File: src/rtl/mem_port_arbiter.sv
// Shares one single-port memory between the core and a DMA engine, one transaction at a time.
// Define MEM_ARB_RR_EN for round-robin tie-breaking instead of core priority with a starvation guard.
module mem_port_arbiter #(
  parameter int unsigned MEM_LAT    = 2,
  parameter int unsigned STARVE_MAX = 4
) (
  input  logic        clk,
  input  logic        rst,
  input  logic        i_core_req,
  input  logic        i_core_we,
  input  logic [31:0] i_core_addr,
  input  logic [31:0] i_core_wdata,
  output logic        o_core_ack,
  output logic [31:0] o_core_rdata,
  input  logic        i_dma_req,
  input  logic        i_dma_we,
  input  logic [31:0] i_dma_addr,
  input  logic [31:0] i_dma_wdata,
  output logic        o_dma_ack,
  output logic [31:0] o_dma_rdata,
  output logic        o_mem_en,
  output logic        o_mem_we,
  output logic [31:0] o_mem_addr,
  output logic [31:0] o_mem_wdata,
  input  logic [31:0] i_mem_rdata,
  output logic        o_owner,
  output logic        o_busy
);

  localparam int unsigned CntW = $clog2(MEM_LAT + 1);

  localparam logic [1:0] StIdle  = 2'd0;
  localparam logic [1:0] StIssue = 2'd1;
  localparam logic [1:0] StWait  = 2'd2;
  localparam logic [1:0] StAck   = 2'd3;

  logic [1:0]      r_state;
  logic [CntW-1:0] r_cnt;
  logic            r_owner;
  logic            r_mem_we;
  logic [31:0]     r_mem_addr;
  logic [31:0]     r_mem_wdata;
  logic [31:0]     r_core_rdata;
  logic [31:0]     r_dma_rdata;

  logic w_any_req;
  logic w_grant_dma;
  logic w_arb;

  assign w_any_req = i_core_req | i_dma_req;
  assign w_arb     = (r_state == StIdle) & w_any_req;

`ifdef MEM_ARB_RR_EN
  // Set when the core took the last grant, so the DMA wins the next tie.
  logic r_rr_dma;

  assign w_grant_dma = i_dma_req & (~i_core_req | r_rr_dma);

  always_ff @(posedge clk or negedge rst) begin
    if (!rst) begin
      r_rr_dma <= 1'b0;
    end else if (w_arb) begin
      r_rr_dma <= ~w_grant_dma;
    end
  end
`else
  localparam int unsigned StvW = $clog2(STARVE_MAX + 1);

  logic [StvW-1:0] r_starve;
  logic            w_starved;

  assign w_starved   = (r_starve == StvW'(STARVE_MAX));
  assign w_grant_dma = i_dma_req & (~i_core_req | w_starved);

  always_ff @(posedge clk or negedge rst) begin
    if (!rst) begin
      r_starve <= '0;
    end else if (w_arb) begin
      if (w_grant_dma) begin
        r_starve <= '0;
      end else if (i_dma_req && !w_starved) begin
        r_starve <= r_starve + 1'b1;
      end
    end
  end
`endif

  always_ff @(posedge clk or negedge rst) begin
    if (!rst) begin
      r_state      <= StIdle;
      r_cnt        <= '0;
      r_owner      <= 1'b0;
      r_mem_we     <= 1'b0;
      r_mem_addr   <= '0;
      r_mem_wdata  <= '0;
      r_core_rdata <= '0;
      r_dma_rdata  <= '0;
    end else begin
      case (r_state)
        StIdle: begin
          if (w_any_req) begin
            r_owner     <= w_grant_dma;
            r_mem_we    <= w_grant_dma ? i_dma_we    : i_core_we;
            r_mem_addr  <= w_grant_dma ? i_dma_addr  : i_core_addr;
            r_mem_wdata <= w_grant_dma ? i_dma_wdata : i_core_wdata;
            r_state     <= StIssue;
          end
        end
        StIssue: begin
          r_cnt   <= CntW'(MEM_LAT);
          r_state <= StWait;
        end
        StWait: begin
          r_cnt <= r_cnt - 1'b1;
          // Data is valid on the last wait cycle; writes capture it too.
          if (r_cnt == CntW'(1)) begin
            if (r_owner) begin
              r_dma_rdata <= i_mem_rdata;
            end else begin
              r_core_rdata <= i_mem_rdata;
            end
            r_state <= StAck;
          end
        end
        StAck: begin
          r_state <= StIdle;
        end
        default: begin
          r_state <= StIdle;
        end
      endcase
    end
  end

  assign o_mem_en     = (r_state == StIssue);
  assign o_mem_we     = r_mem_we;
  assign o_mem_addr   = r_mem_addr;
  assign o_mem_wdata  = r_mem_wdata;
  assign o_core_ack   = (r_state == StAck) & ~r_owner;
  assign o_dma_ack    = (r_state == StAck) & r_owner;
  assign o_core_rdata = r_core_rdata;
  assign o_dma_rdata  = r_dma_rdata;
  assign o_owner      = r_owner;
  assign o_busy       = (r_state != StIdle);

endmodule

File: config.mk
export PLATFORM = ihp-sg13g2
export DESIGN_NAME = mem_port_arbiter
export DESIGN_NICKNAME = d
export VERILOG_FILES = /design/src/rtl/mem_port_arbiter.sv
export SDC_FILE = /design/constraint.sdc
export NUM_CORES = 1
export LEC_CHECK = 0
export BUFFER_PORTS_ARGS = -buffer_cell sg13g2_buf_4
export CAP_MARGIN = 0
export CORE_MARGIN = 20
export CORE_UTILIZATION = 52
export CTS_BUF_LIST = sg13g2_buf_16
export DETAILED_ROUTE_END_ITERATION = 12
export GPL_ROUTABILITY_DRIVEN = 0
export HOLD_SLACK_MARGIN = 0.03
export PLACE_DENSITY = 0.95
export SLEW_MARGIN = 10
export SYNTH_ARGS = -nofsm -noshare
export SYNTH_HDL_FRONTEND = slang
export SYNTH_SLANG_ARGS = --single-unit
File: constraint.sdc
create_clock -name clk -period 3.2 [get_ports clk]
set_clock_uncertainty 0.1 [all_clocks]
set_input_delay 0.8 -clock clk [delete_from_list [all_inputs] [get_ports clk]]
set_output_delay 0.8 -clock clk [all_outputs]
set_load 0.05 [all_outputs]
# Word-level counts from Yosys, hierarchy flattened
# Cells that the tools add are included.
[totals] reg_bits=137 input_bits=166 out_inout_bits=134 elab_cells=46
[op_classes] addsub=2 n_mux=9 n_reduce_logical=11 n_eq_ne=7 bitwise=8
[op_table] operator="$mux W32" count=2
[op_table] operator="$pmux W2 S4" count=1
[op_table] operator="$mux W3" count=2
[op_table] operator="$reduce_and A2 Y1" count=3
[op_table] operator="$reduce_and A3 Y1" count=2
[op_table] operator="$reduce_bool A2 Y1" count=3
[op_table] operator="$and A1 B1 Y1" count=4
[op_table] operator="$eq A2 B1 Y1 const B" count=2
[op_table] operator="$eq A2 B2 Y1 const B" count=2
[op_table] operator="$mux W2" count=2
[op_table] operator="$ne A2 B2 Y1 const B" count=2
[op_table] operator="$pmux W2 S2" count=1
[op_table] operator="$add A3 B1 Y3 const B" count=1
[op_table] operator="$eq A3 B3 Y1 const B" count=1
[op_table] operator="$logic_not A2 Y1" count=1
[op_table] operator="$not A1 Y1" count=2
[op_table] operator="$or A1 B1 Y1" count=2
[op_table] operator="$sub A2 B1 Y2 const B" count=1
[op_table] operator="$logic_and A1 B1 Y1" count=1
[op_table] operator="$logic_not A1 Y1" count=1
[op_table] operator="$mux W1" count=1

# Logic depth before layout (Yosys ltp)
# Gate-level depths: netlist (run 1).
[logic_depth] word_depth=5 ltp_mapped=8 depth_no_buf=4

# Least setup slack after synthesis (run 1)
# No wires, ideal clock.
[synth_path] path_kind="input to register" start="input i_dma_req" end="register r_mem_wdata[30], in the netlist o_mem_wdata[30]" arrival_ns=1.478 cell_stages=8 required_time_ns=2.973 path_buffers=4 setup_time_ns=0.127 slack_ns=1.494 cell_sequence="buf_2 nor2b_1 a21o_1 buf_2 buf_8 buf_4 a21oi_1 a22oi_1"
[synth_between] elab_chain_cells=2 elab_cells_between_ends=4 cone_classes="1 x mux; 2 x bitwise; 1 x reduce/logical"
[synth_lines] element="from (decl)" line_no="15" source="input logic i_dma_req,"
[synth_lines] element="$and A1 B1 Y1 / $or A1 B1 Y1 (equally long branches)" line_no="73, 50"
[synth_lines] element="$mux W32 / $reduce_and A2 Y1 (equally long branches)"
[synth_lines] element="to (signal assigned)" line_no="105" source="r_mem_wdata <= w_grant_dma ? i_dma_wdata : i_core_wdata;"
[synth_lines] element="to (decl)" line_no="42" source="logic [31:0] r_mem_wdata;"
# Several ways; a longest one is shown, not always the timed one.
# A chain may end at the register's enable or synchronous reset.

# Final worst setup path (run 1)
[layout_path] start="input i_dma_req" end="register r_mem_addr[11], in the netlist o_mem_addr[11]"
[layout_between] elab_chain_cells=2 elab_cells_between_ends=4 cone_classes="1 x mux; 2 x bitwise; 1 x reduce/logical"
[layout_lines] element="$and A1 B1 Y1 / $or A1 B1 Y1 (equally long branches)" line_no="73, 50"
[layout_lines] element="$mux W32 / $reduce_and A2 Y1 (equally long branches)"
[layout_lines] element="to (signal assigned)" line_no="104" source="r_mem_addr <= w_grant_dma ? i_dma_addr : i_core_addr;"
[layout_lines] element="to (decl)" line_no="41" source="logic [31:0] r_mem_addr;"
# Several ways; a longest one is shown, not always the timed one.

==> results of run 1 <==
[cells by family after synthesis]
logic type      share of synthesized area [%]
mux                                     10.76
simple gates                            6.635
compound gates                          12.88
flops                                   61.05
xor+xnor                               0.1320
buf+inv                                 8.533
[worst paths after layout]
check / slack (ps) / end / cells past startpoint / from
max in group asynchronous: 1560 / o_core_rdata[23] / 4 / rst
min in group asynchronous: 640 / o_dma_rdata[11] / 1 / rst
hold reg to reg: 200 / o_mem_wdata[5] / 2 / o_mem_wdata[5]
hold / removal: 200 / o_mem_wdata[5] / 2 / o_mem_wdata[5]
setup reg to reg: 1330 / o_core_rdata[8] / 6 / r_state[1]
setup / recovery: 1140 / o_mem_addr[11] / 8 / i_dma_req
[stage by stage]
| stage | hold slack [ps] | cell area (um^2) | power (mW) | cells |
|---|---|---|---|---|
| 2_1_floorplan | 190.4 | 11000 | 6.031 | 548 |
| 3_3_place_gp | 187.7 | 15300 | 7.403 | 878 |
| 3_5_place_dp | 191.3 | 15300 | 7.547 | 878 |
| 4_1_cts | 198.0 | 17570 | 10.62 | 936 |
| 5_1_grt | 211.6 | 17570 | 10.94 | 936 |
| 6_report | 198.7 | 17570 | 10.64 | 936 |
[cell usage after synthesis]
library cell	number
nand3b_1	1
inv_1	69
buf_2	13
dfrbpq_1	137
nor2_2	2
nor2b_1	5
nand3_1	1
mux2_2	2
buf_16	2
a21oi_1	67
nor3_1	1
o21ai_1	6
nor2b_2	1
a22oi_1	66
and3_1	1
buf_8	7
buf_4	7
a21o_1	3
or2_1	1
nand2b_1	3
or2_2	1
nand4_1	2
mux2_1	63
xnor2_1	1
nand2_1	69
nor2_1	5
buf_1	12
[where the power goes]
part           internal, mW  switching (mW)
Clock                  2.22           0.755
Sequential             3.48           0.392
Combinational          1.40            2.39
Total                  7.11            3.53
[critical path, cell delays in order]
cell     delay, ps
buf_4           80
nor2b_1        120
a21o_1         230
buf_1          240
buf_2          170
buf_1          210
a21oi_1        150
a22oi_1        100
[state kept, by name, summed over array words and instances, names as in the netlist]
| name | cells |
|---|---|
| r_cnt | 2 |
| o_core_rdata | 32 |
| o_owner | 1 |
| o_mem_we | 1 |
| r_state | 2 |
| o_dma_rdata | 32 |
| r_starve | 3 |
| o_mem_addr | 32 |
| o_mem_wdata | 32 |
[area by class of cell]
| type | instances | area (um^2) |
|---|---|---|
| clock buffers | 49 | 2223 |
| clock inverters | 9 | 48.99 |
| fillers | 492 | 2705 |
| inverters | 69 | 375.6 |
| multi-input cells | 301 | 3346 |
| flip-flops and latches | 137 | 6711 |
| repair buffers | 371 | 4864 |
[metal layers]
| metal | vias to the layer above | part of all wire, % | GRT usage (%) |
|---|---|---|---|
| Metal4 | 17 | 5.1 | 0.9612 |
| Metal5 | - | 0.28 | 0 |
| Metal3 | 318 | 47 | 22.21 |
| Metal1 | 2754 | - | - |
| Metal2 | 2896 | 48 | 33.18 |
==> reports/results.txt, run 1 <==
end-of-flow core utilization = 86.66%
WL/cell = 37.99 um
failing checks = fanout limit
netlist area before placement = 0.01100 mm^2
kind of end point of the critical path = register
number of sinks driven by the clock tree = 137
PnR worst setup slack = 1135 ps
flops & latches, synth = 137
sum of routed wire segments on Metal2 = 17090 um
required time of the critical path = 3240 ps
TritonCTS Buffers = 49
height of the die = 185.4 um
number of antenna diodes = 0
number of instances in the synthesized netlist = 548
synthesis-to-layout area growth = 59.79%
final setup fails = 0
clock insertion delay at the later pin of the skew report = 280 ps
pre-CTS WS = 967.4 ps
routed via count = 5985
endpoint arrival time on the critical path = 2110 ps
number of iterations in the first detailed-routing pass = 4
setup repair after global routing missed its margin = no
Net Count, Synth = 714
initial core utilization = 54.23%
pwr/cell area = 605.5 mW/mm^2
Chip Width = 185.4 um
detailed-route wire length = 35560 um
pin count of the biggest net entering global routing = 17
biggest area consumer among synthesized cells = dfrbpq_1
Floorplan Core Area = 0.02027 mm^2
slew at the pin with the worst max-slew slack = 513.4 ps
headroom to the max-slew limit = 79.53%
share of the cycle needed by the critical path after routing = 64.52%
time the worst path needs with I/O delays and setup = 2065 ps
portion of the post-synthesis area used by sequential elements = 61.05%
Site Rows = 37
mean post-synth cell area = 20.06 um^2
share of final-layout standard cells stronger than drive strength 1 = 37.93%
detailed placer's ending HPWL = 26800 um
number of well taps = 0
CTS root buffer = buf_16
CP Max Fanout = 8
most used cells in the layout excluding fill and tap cells = buf_4 (299), dfrbpq_1 (137), inv_1 (78), buf_1 (71), nand2_1 (69)
post-cts hold buffer count = 0
worst-case clock buffer depth = 3
number of I/O port buffers = 299
CTS resizes = 0
Metal3 wire length = 16560 um
final antenna-violating net count = 0
Total Nets Final = 1095
largest cells by area after synthesis = dfrbpq_1 (61%), mux2_1 (10%), a22oi_1 (6.5%), a21oi_1 (5.5%), nand2_1 (4.6%)
TritonCTS clock tree = done
via count of the first global-routing pass = 6169
DRC viols = 0
drt via density = 6.394
global-route wire length before repair = 51440 um
num ports = 300
IR Drop Worst-Case VDD = 4728 uV
total Metal4 wirelength after detailed routing = 1802 um
final hold viol count = 0
Fin Setup TNS = 0 ps
path type of the worst setup path = in -> reg
pins over their fanout limit = 1
post-CTS setup buffer count = 0
Total GRT Usage = 13.76%
Iter 0 DRT Violations = 464
level count of the clock H-tree = 5
number of slew-limit violations in the final report = 0
total congestion overflow = 0
maximum operating frequency = 484.4 MHz
type of the worst min-delay path = reg -> reg
antenna violations before repair = 0
critical path launch point type = primary input
Die Area = 0.03438 mm^2
outcome = finished with violations
max-cap check violation count = 0
Synth cell types = 27
Leakage Power = 407.6 nW
Reg clk slew, reported paths = 20 ps
most frequent standard cell in the layout excluding fill and tap cells = buf_4
number of warning messages in the yosys log = 1
post-synth top area share = 61.05%
Power figures use the tool's default switching activity.
==> inputs of run 2 (changes only) <==
--- a/config.mk
+++ b/config.mk
@@ -5,15 +5,16 @@
 export SDC_FILE = /design/constraint.sdc
 export NUM_CORES = 1
 export LEC_CHECK = 0
+export ABC_AREA = 1
 export BUFFER_PORTS_ARGS = -buffer_cell sg13g2_buf_4
 export CAP_MARGIN = 0
 export CORE_MARGIN = 20
-export CORE_UTILIZATION = 52
+export CORE_UTILIZATION = 45
 export CTS_BUF_LIST = sg13g2_buf_16
 export DETAILED_ROUTE_END_ITERATION = 12
 export GPL_ROUTABILITY_DRIVEN = 0
 export HOLD_SLACK_MARGIN = 0.03
-export PLACE_DENSITY = 0.95
+export PLACE_DENSITY = 0.87
 export SLEW_MARGIN = 10
 export SYNTH_ARGS = -nofsm -noshare
 export SYNTH_HDL_FRONTEND = slang
==> constraint.sdc (replaced) <==
create_clock -name clk -period 1.8 [get_ports clk]
set_clock_uncertainty 0.1 [all_clocks]
set_input_delay 0.45 -clock clk [delete_from_list [all_inputs] [get_ports clk]]
set_output_delay 0.45 -clock clk [all_outputs]
set_load 0.05 [all_outputs]
==> run 2 against run 1 <==
The flow still finishes with violations (fanout limit); sequential power increased by 75%; cell area is 8.2% higher; combinational power rose by 69%; worst setup slack worse by 730 ps.
==> reports/results.txt, run 2 <==
num ports = 300 (unchanged)
Iter 0 DRT Violations = 341 (was 464)
CP Max Fanout = 4 (was 8)
pins over their fanout limit = 1 (unchanged)
via count of the first global-routing pass = 6914 (was 6169)
clock insertion delay at the later pin of the skew report = 280 ps (about the same)
post-layout total power = 18.46 mW (was 10.64 mW)
Synth cell types = 19 (was 27)
most frequent standard cell in the layout excluding fill and tap cells = buf_4 (unchanged)
path type of the worst setup path = reg -> out (was in -> reg)
level count of the clock H-tree = 5 (unchanged)
sum of routed wire segments on Metal2 = 18870 um (was 17090 um)
detailed placer's ending HPWL = 26920 um (was 26800 um)
cell with the largest stage delay on the worst path = dfrbpq_1 (was buf_1)
critical path launch point type = register (was primary input)
number of I/O port buffers = 299 (unchanged)
hold slack final = 187.1 ps (was 198.7 ps)
number of sinks driven by the clock tree = 137 (unchanged)
antenna violations before repair = 0 (unchanged)
most used cells in the layout excluding fill and tap cells = buf_4 (300), nand2_1 (262), inv_1 (179), dfrbpq_1 (137), nand3_1 (132) (was buf_4 (299), dfrbpq_1 (137), inv_1 (78), buf_1 (71), nand2_1 (69))
Metal3 wire length = 12870 um (was 16560 um)
type of the worst min-delay path = reg -> reg (unchanged)
compound-cell area share of the yosys netlist = 5.226% (was 12.88%)
Worst Path Buf+Inv = 2 (was 4)
pre-CTS WS = 184.2 ps (was 967.4 ps)
final hold viol count = 0 (unchanged)
Site Rows = 42 (was 37)
Fin Setup TNS = 0 ps (unchanged)
DRC viols = 0 (unchanged)
max-cap check violation count = 0 (unchanged)
Top Metal Used = Metal4 (was Metal5)
global-route wire length before repair = 50360 um (was 51440 um)
cells along the critical path = inv_1 -> nor3_1 -> buf_4 (was buf_4 -> nor2b_1 -> a21o_1 -> buf_1 -> buf_2 -> buf_1 -> a21oi_1 -> a22oi_1)
pwr/cell area = 971.6 mW/mm^2 (was 605.5 mW/mm^2)
maximum operating frequency = 719.6 MHz
largest delay contributor family on the critical path = buffers and inverters (unchanged)
number of iterations in the first detailed-routing pass = 4 (unchanged)
detailed-route wire length = 33500 um (was 35560 um)
Cell Area, Placed = 0.01673 mm^2 (was 0.01530 mm^2)
Total Nets Final = 1413 (was 1095)
non-filler instance count after layout = 1254 (was 936)
mean post-synth cell area = 14.50 um^2 (was 20.06 um^2)
slew at the pin with the worst max-slew slack = 232.1 ps (was 513.4 ps)
share of final-layout standard cells stronger than drive strength 1 = 29.51% (was 37.93%)
time the worst path needs with I/O delays and setup = 1390 ps
outcome = finished with violations (unchanged)
flops & latches, synth = 137 (unchanged)
total Metal4 wirelength after detailed routing = 1759 um (was 1802 um)
CTS root buffer = buf_16 (unchanged)
Primary FF master, synth = dfrbpq_1 (unchanged)
worst-case clock buffer depth = 3 (unchanged)
portion of the post-synthesis area used by sequential elements = 54.92% (was 61.05%)
Fillers = 1111 (was 492)
routed via count = 6702 (was 5985)
failing checks = fanout limit (unchanged)
post-synth top area share = 54.92% (was 61.05%)
multiplexer share of the synthesized area = 0% (was 10.76%)
number of instances in the synthesized netlist = 843 (was 548)
largest stage delay on the critical path = 220 ps (was 240 ps)
synthesized-area fraction occupied by and/or/nand/nor cells = 26.83% (was 6.635%)
biggest area consumer among synthesized cells = dfrbpq_1 (unchanged)
ranking of synthesized cells by instance count = nand2_1 (262), inv_1 (170), dfrbpq_1 (137) (was dfrbpq_1 (137), inv_1 (69), nand2_1 (69))
pin count of the biggest net entering global routing = 17 (unchanged)
Floorplan Core Area = 0.02606 mm^2 (was 0.02027 mm^2)
share of the cycle needed by the critical path after routing = 77.20%
post-CTS setup buffer count = 0 (unchanged)
height of the die = 204.8 um (was 185.4 um)
Chip Width = 204.8 um (was 185.4 um)
number of warning messages in the yosys log = 1 (unchanged)
largest cells by area after synthesis = dfrbpq_1 (55%), nand2_1 (16%), nand3_1 (9.8%), inv_1 (7.6%), o21ai_1 (5.0%) (was dfrbpq_1 (61%), mux2_1 (10%), a22oi_1 (6.5%), a21oi_1 (5.5%), nand2_1 (4.6%))
kind of end point of the critical path = output port (was register)
share of the synthesized netlist area taken by xor and xnor gates = 0% (was 0.1320%)
dominant combinational cell family by area after synthesis = simple AND/OR/NAND/NOR gates (was compound AO/OA/AOI/OAI gates)
TritonCTS clock tree = done (unchanged)
most frequent cell after synthesis = nand2_1 (was dfrbpq_1)
Cell Count Post-Placement = 1196 (was 878)
IR Drop Worst-Case VDD = 15260 uV (was 4728 uV)
drt via density = 5.344 (was 6.394)
endpoint arrival time on the critical path = 840 ps (was 2110 ps)
Reg clk slew, reported paths = 20 ps (about the same)
Die Area = 0.04194 mm^2 (was 0.03438 mm^2)
initial core utilization = 46.89% (was 54.23%)
WL/cell = 26.71 um (was 37.99 um)
final antenna-violating net count = 0 (unchanged)
netlist area before placement = 0.01222 mm^2 (was 0.01100 mm^2)
post-route design area = 0.01900 mm^2 (was 0.01757 mm^2)
TritonCTS Buffers = 49 (unchanged)
number of well taps = 0 (unchanged)
PnR worst setup slack = 410.4 ps (was 1135 ps)
setup repair after global routing missed its margin = no (unchanged)
post-cts hold buffer count = 0 (unchanged)
Leakage Power = 642.1 nW (was 407.6 nW)
Total GRT Usage = 10.59% (was 13.76%)
end-of-flow core utilization = 72.91% (was 86.66%)
total congestion overflow = 0 (unchanged)
final setup fails = 0 (unchanged)
CTS resizes = 0 (unchanged)
number of antenna diodes = 0 (unchanged)
Net Count, Synth = 1009 (was 714)
required time of the critical path = 1250 ps (was 3240 ps)
number of slew-limit violations in the final report = 0 (unchanged)
synthesis-to-layout area growth = 55.50% (was 59.79%)
headroom to the max-slew limit = 90.74% (was 79.53%)
run 2: worst min-delay path: cells and delay by family (launching register included):
family,cells,cell delay [ps]
AND/OR/NAND/NOR,1,40
AO/OA/AOI/OAI,1,40
flip-flops,1,170
run 2: kinds of logic (layout without fill, tap and decap cells):
group	count (synthesis)	in the layout
buffers and inverters	223	634
AOI/OAI and AO/OA	70	70
and+or+nand+nor	413	413
DFF	137	137
run 2: final cells by class:
type                    count  area, um^2  area share [%]
flip-flops and latches    137        6711           35.32
repair buffers            404        5162           27.17
multi-input cells         483        3917           20.61
clock buffers              49        2223           11.70
inverters                 172       939.9           4.946
clock inverters             9       48.99          0.2578
run 2: routing by layer:
layer   vias up  global-route usage [%]
Metal1     3495                       -
Metal2     3005                   28.80
Metal3      202                   14.49
Metal4        0                  0.8322
Metal5        -                       0
run 2: report_power, final:
group / total (mW) / switching (mW) / internal [mW]
combinational: 6.39 / 4.11 / 2.28
sequential: 6.79 / 0.593 / 6.19
clock: 5.28 / 1.33 / 3.95
total: 18.5 / 6.04 / 12.4
run 2: final timing paths:
check,startpoint,to,slack (ps),cells past startpoint
setup / recovery,r_state[1],o_dma_ack,410,3
hold / removal,o_core_rdata[8],o_core_rdata[8],190,2
setup reg to reg,r_state[0],o_dma_rdata[23],440,7
hold reg to reg,o_core_rdata[8],o_core_rdata[8],190,2
max in group asynchronous,rst,o_mem_wdata[8],870,3
min in group asynchronous,rst,o_dma_rdata[20],400,2
==> inputs of run 3 (changes only) <==
==> constraint.sdc (replaced) <==
create_clock -name clk -period 1.1 [get_ports clk]
set_clock_uncertainty 0.1 [all_clocks]
set_input_delay 0.275 -clock clk [delete_from_list [all_inputs] [get_ports clk]]
set_output_delay 0.275 -clock clk [all_outputs]
set_load 0.05 [all_outputs]
==> run 3 against run 2 <==
The flow finishes with violations (fanout limit, setup timing); critical path depth rose by 1; cell area up 11%; sequential power rose by 65%; final cell count rose by 2.6%; worst setup slack worse by 500 ps; count of clock-buffer cells in the layout did not move; highest routed layer is now Metal5.
==> reports/results.txt, run 3 (same netlist as run 2, synthesis figures left out) <==
DRC viols = 0 (unchanged)
Die Area = 0.04194 mm^2 (unchanged)
Metal3 wire length = 14390 um (was 12870 um)
height of the die = 204.8 um (unchanged)
worst-case clock buffer depth = 3 (unchanged)
final hold viol count = 0 (unchanged)
most used cells in the layout excluding fill and tap cells = buf_4 (312), nand2_1 (243), inv_1 (177), dfrbpq_1 (134), nand3_1 (132) (was buf_4 (300), nand2_1 (262), inv_1 (179), dfrbpq_1 (137), nand3_1 (132))
Iter 0 DRT Violations = 380 (was 341)
WL/cell = 29.31 um (was 26.71 um)
largest delay contributor family on the critical path = buffers and inverters (unchanged)
Chip Width = 204.8 um (unchanged)
CP Max Fanout = 3 (was 4)
Total GRT Usage = 11.14% (was 10.59%)
initial core utilization = 46.89% (unchanged)
Site Rows = 42 (unchanged)
path type of the worst setup path = reg -> out (unchanged)
post-cts hold buffer count = 0 (unchanged)
end-of-flow core utilization = 81.24% (was 72.91%)
Cell Area, Placed = 0.01747 mm^2 (was 0.01673 mm^2)
TritonCTS Buffers = 49 (unchanged)
PnR worst setup slack = -88.20 ps (was 410.4 ps)
Floorplan Core Area = 0.02606 mm^2 (unchanged)
CTS root buffer = buf_16 (unchanged)
max-cap check violation count = 0 (unchanged)
clock insertion delay at the later pin of the skew report = 280 ps (about the same)
largest stage delay on the critical path = 200 ps (was 220 ps)
drt via density = 5.609 (was 5.344)
failing checks = fanout limit, setup timing (was fanout limit)
number of slew-limit violations in the final report = 0 (unchanged)
most common cell type on the critical path = buf_8
headroom to the max-slew limit = 91.14% (was 90.74%)
routed via count = 7219 (was 6702)
global-route wire length before repair = 53120 um (was 50360 um)
via count of the first global-routing pass = 7158 (was 6914)
number of iterations in the first detailed-routing pass = 4 (unchanged)
post-route design area = 0.02117 mm^2 (was 0.01900 mm^2)
total Metal4 wirelength after detailed routing = 1441 um (was 1759 um)
register-to-register path setup slack = -80 ps (was 440 ps)
setup repair after global routing missed its margin = yes (was no)
number of antenna diodes = 0 (unchanged)
endpoint arrival time on the critical path = 810 ps (was 840 ps)
cell with the largest stage delay on the worst path = dfrbpq_2 (was dfrbpq_1)
required time of the critical path = 720 ps (was 1250 ps)
cells along the critical path = inv_4 -> buf_8 -> nor3_2 -> buf_8 (was inv_1 -> nor3_1 -> buf_4)
time the worst path needs with I/O delays and setup = 1188 ps
pin count of the biggest net entering global routing = 17 (unchanged)
number of I/O port buffers = 299 (unchanged)
final setup fails = 80 (was 0)
pwr/cell area = 1524 mW/mm^2 (was 971.6 mW/mm^2)
hold slack final = 84.39 ps (was 187.1 ps)
outcome = finished with violations (unchanged)
Worst Path Buf+Inv = 3 (was 2)
IR Drop Worst-Case VDD = 24550 uV (was 15260 uV)
Fin Setup TNS = -1972 ps (was 0 ps)
level count of the clock H-tree = 5 (unchanged)
total congestion overflow = 0 (unchanged)
number of well taps = 0 (unchanged)
critical path launch point type = register (unchanged)
share of final-layout standard cells stronger than drive strength 1 = 37.76% (was 29.51%)
Leakage Power = 589.7 nW (was 642.1 nW)
detailed placer's ending HPWL = 27380 um (was 26920 um)
Total Nets Final = 1446 (was 1413)
type of the worst min-delay path = in -> reg (was reg -> reg)
most frequent standard cell in the layout excluding fill and tap cells = buf_4 (unchanged)
kind of end point of the critical path = output port (unchanged)
TritonCTS clock tree = done (unchanged)
num ports = 300 (unchanged)
Reg clk slew, reported paths = 20 ps (about the same)
antenna violations before repair = 0 (unchanged)
final antenna-violating net count = 0 (unchanged)
share of the cycle needed by the critical path after routing = 108.0%
slew at the pin with the worst max-slew slack = 222.2 ps (was 232.1 ps)
sum of routed wire segments on Metal2 = 21890 um (was 18870 um)
synthesis-to-layout area growth = 73.27% (was 55.50%)
Fillers = 863 (was 1111)
pins over their fanout limit = 1 (unchanged)
maximum operating frequency = 841.6 MHz
detailed-route wire length = 37730 um (was 33500 um)
number of sinks driven by the clock tree = 137 (unchanged)
-- run 3: cell count changes in the layout (fill, tap and decap cells not counted), moves of 3 or more --
cell / delta
buf_1: -55
buf_16: +27
dfrbpq_1: -3
nand2_1: -19
buf_4: +12
dfrbpq_2: +3
buf_2: +6
buf_8: +43
nand2_2: +19
-- run 3: through the flow --
| stage | power (mW) | std cells | setup slack, ps |
|---|---|---|---|
| 2_1_floorplan | 17.15 | 843 | 11.30 |
| 3_5_place_dp | 22.09 | 1214 | -207.0 |
| 5_1_grt | 33.40 | 1287 | -162.5 |
| 3_3_place_gp | 21.82 | 1214 | -129.7 |
| 6_report | 32.26 | 1287 | -88.20 |
| 4_1_cts | 31.43 | 1280 | -90.59 |
-- run 3: power by group --
| group | total (mW) | switching, mW | internal [mW] |
|---|---|---|---|
| sequential | 11.2 | 1.04 | 10.1 |
| clock | 8.70 | 2.23 | 6.47 |
| combinational | 12.4 | 7.22 | 5.16 |
| total | 32.3 | 10.5 | 21.8 |
-- run 3: path summary, 6_finish.rpt --
check | startpoint | endpoint | cells past startpoint
hold / removal | i_mem_rdata[30] | o_dma_rdata[30] | 3
max in group asynchronous | rst | o_core_rdata[24] | 3
setup reg to reg | r_state[1] | o_dma_rdata[18] | 7
min in group asynchronous | rst | o_dma_rdata[9] | 2
hold reg to reg | o_dma_rdata[7] | o_dma_rdata[7] | 2
setup / recovery | r_state[0] | o_dma_ack | 4
-- run 3: final cells by class --
cell class              instances  area [um^2]  area share [%]
clock buffers                  49         2223           10.50
clock inverters                 9        48.99          0.2314
inverters                     172        947.1           4.473
multi-input cells             483         4008           18.93
flip-flops and latches        137         6717           31.72
repair buffers                437         7230           34.15
-- run 3: tightest hold or removal path, cell delays in order --
cell     delay [ps]
buf_4            60
inv_1            40
o21ai_1          50
-- run 3: timing repair --
action                     4_1_cts  5_1_grt
pin swaps                       44       36
cloned                           0        0
hold endpoints to repair         0        0
setup buffers                    9        9
gates resized for setup         39      104
setup endpoints to repair       76      129
-- run 3: routing by layer --
metal	vias to the layer above	share of wire [%]	GRT usage, %
Metal2	3396	58	30.70
Metal5	-	0.021	0
Metal4	2	3.8	0.03160
Metal3	237	38	15.58
Metal1	3584	-	-
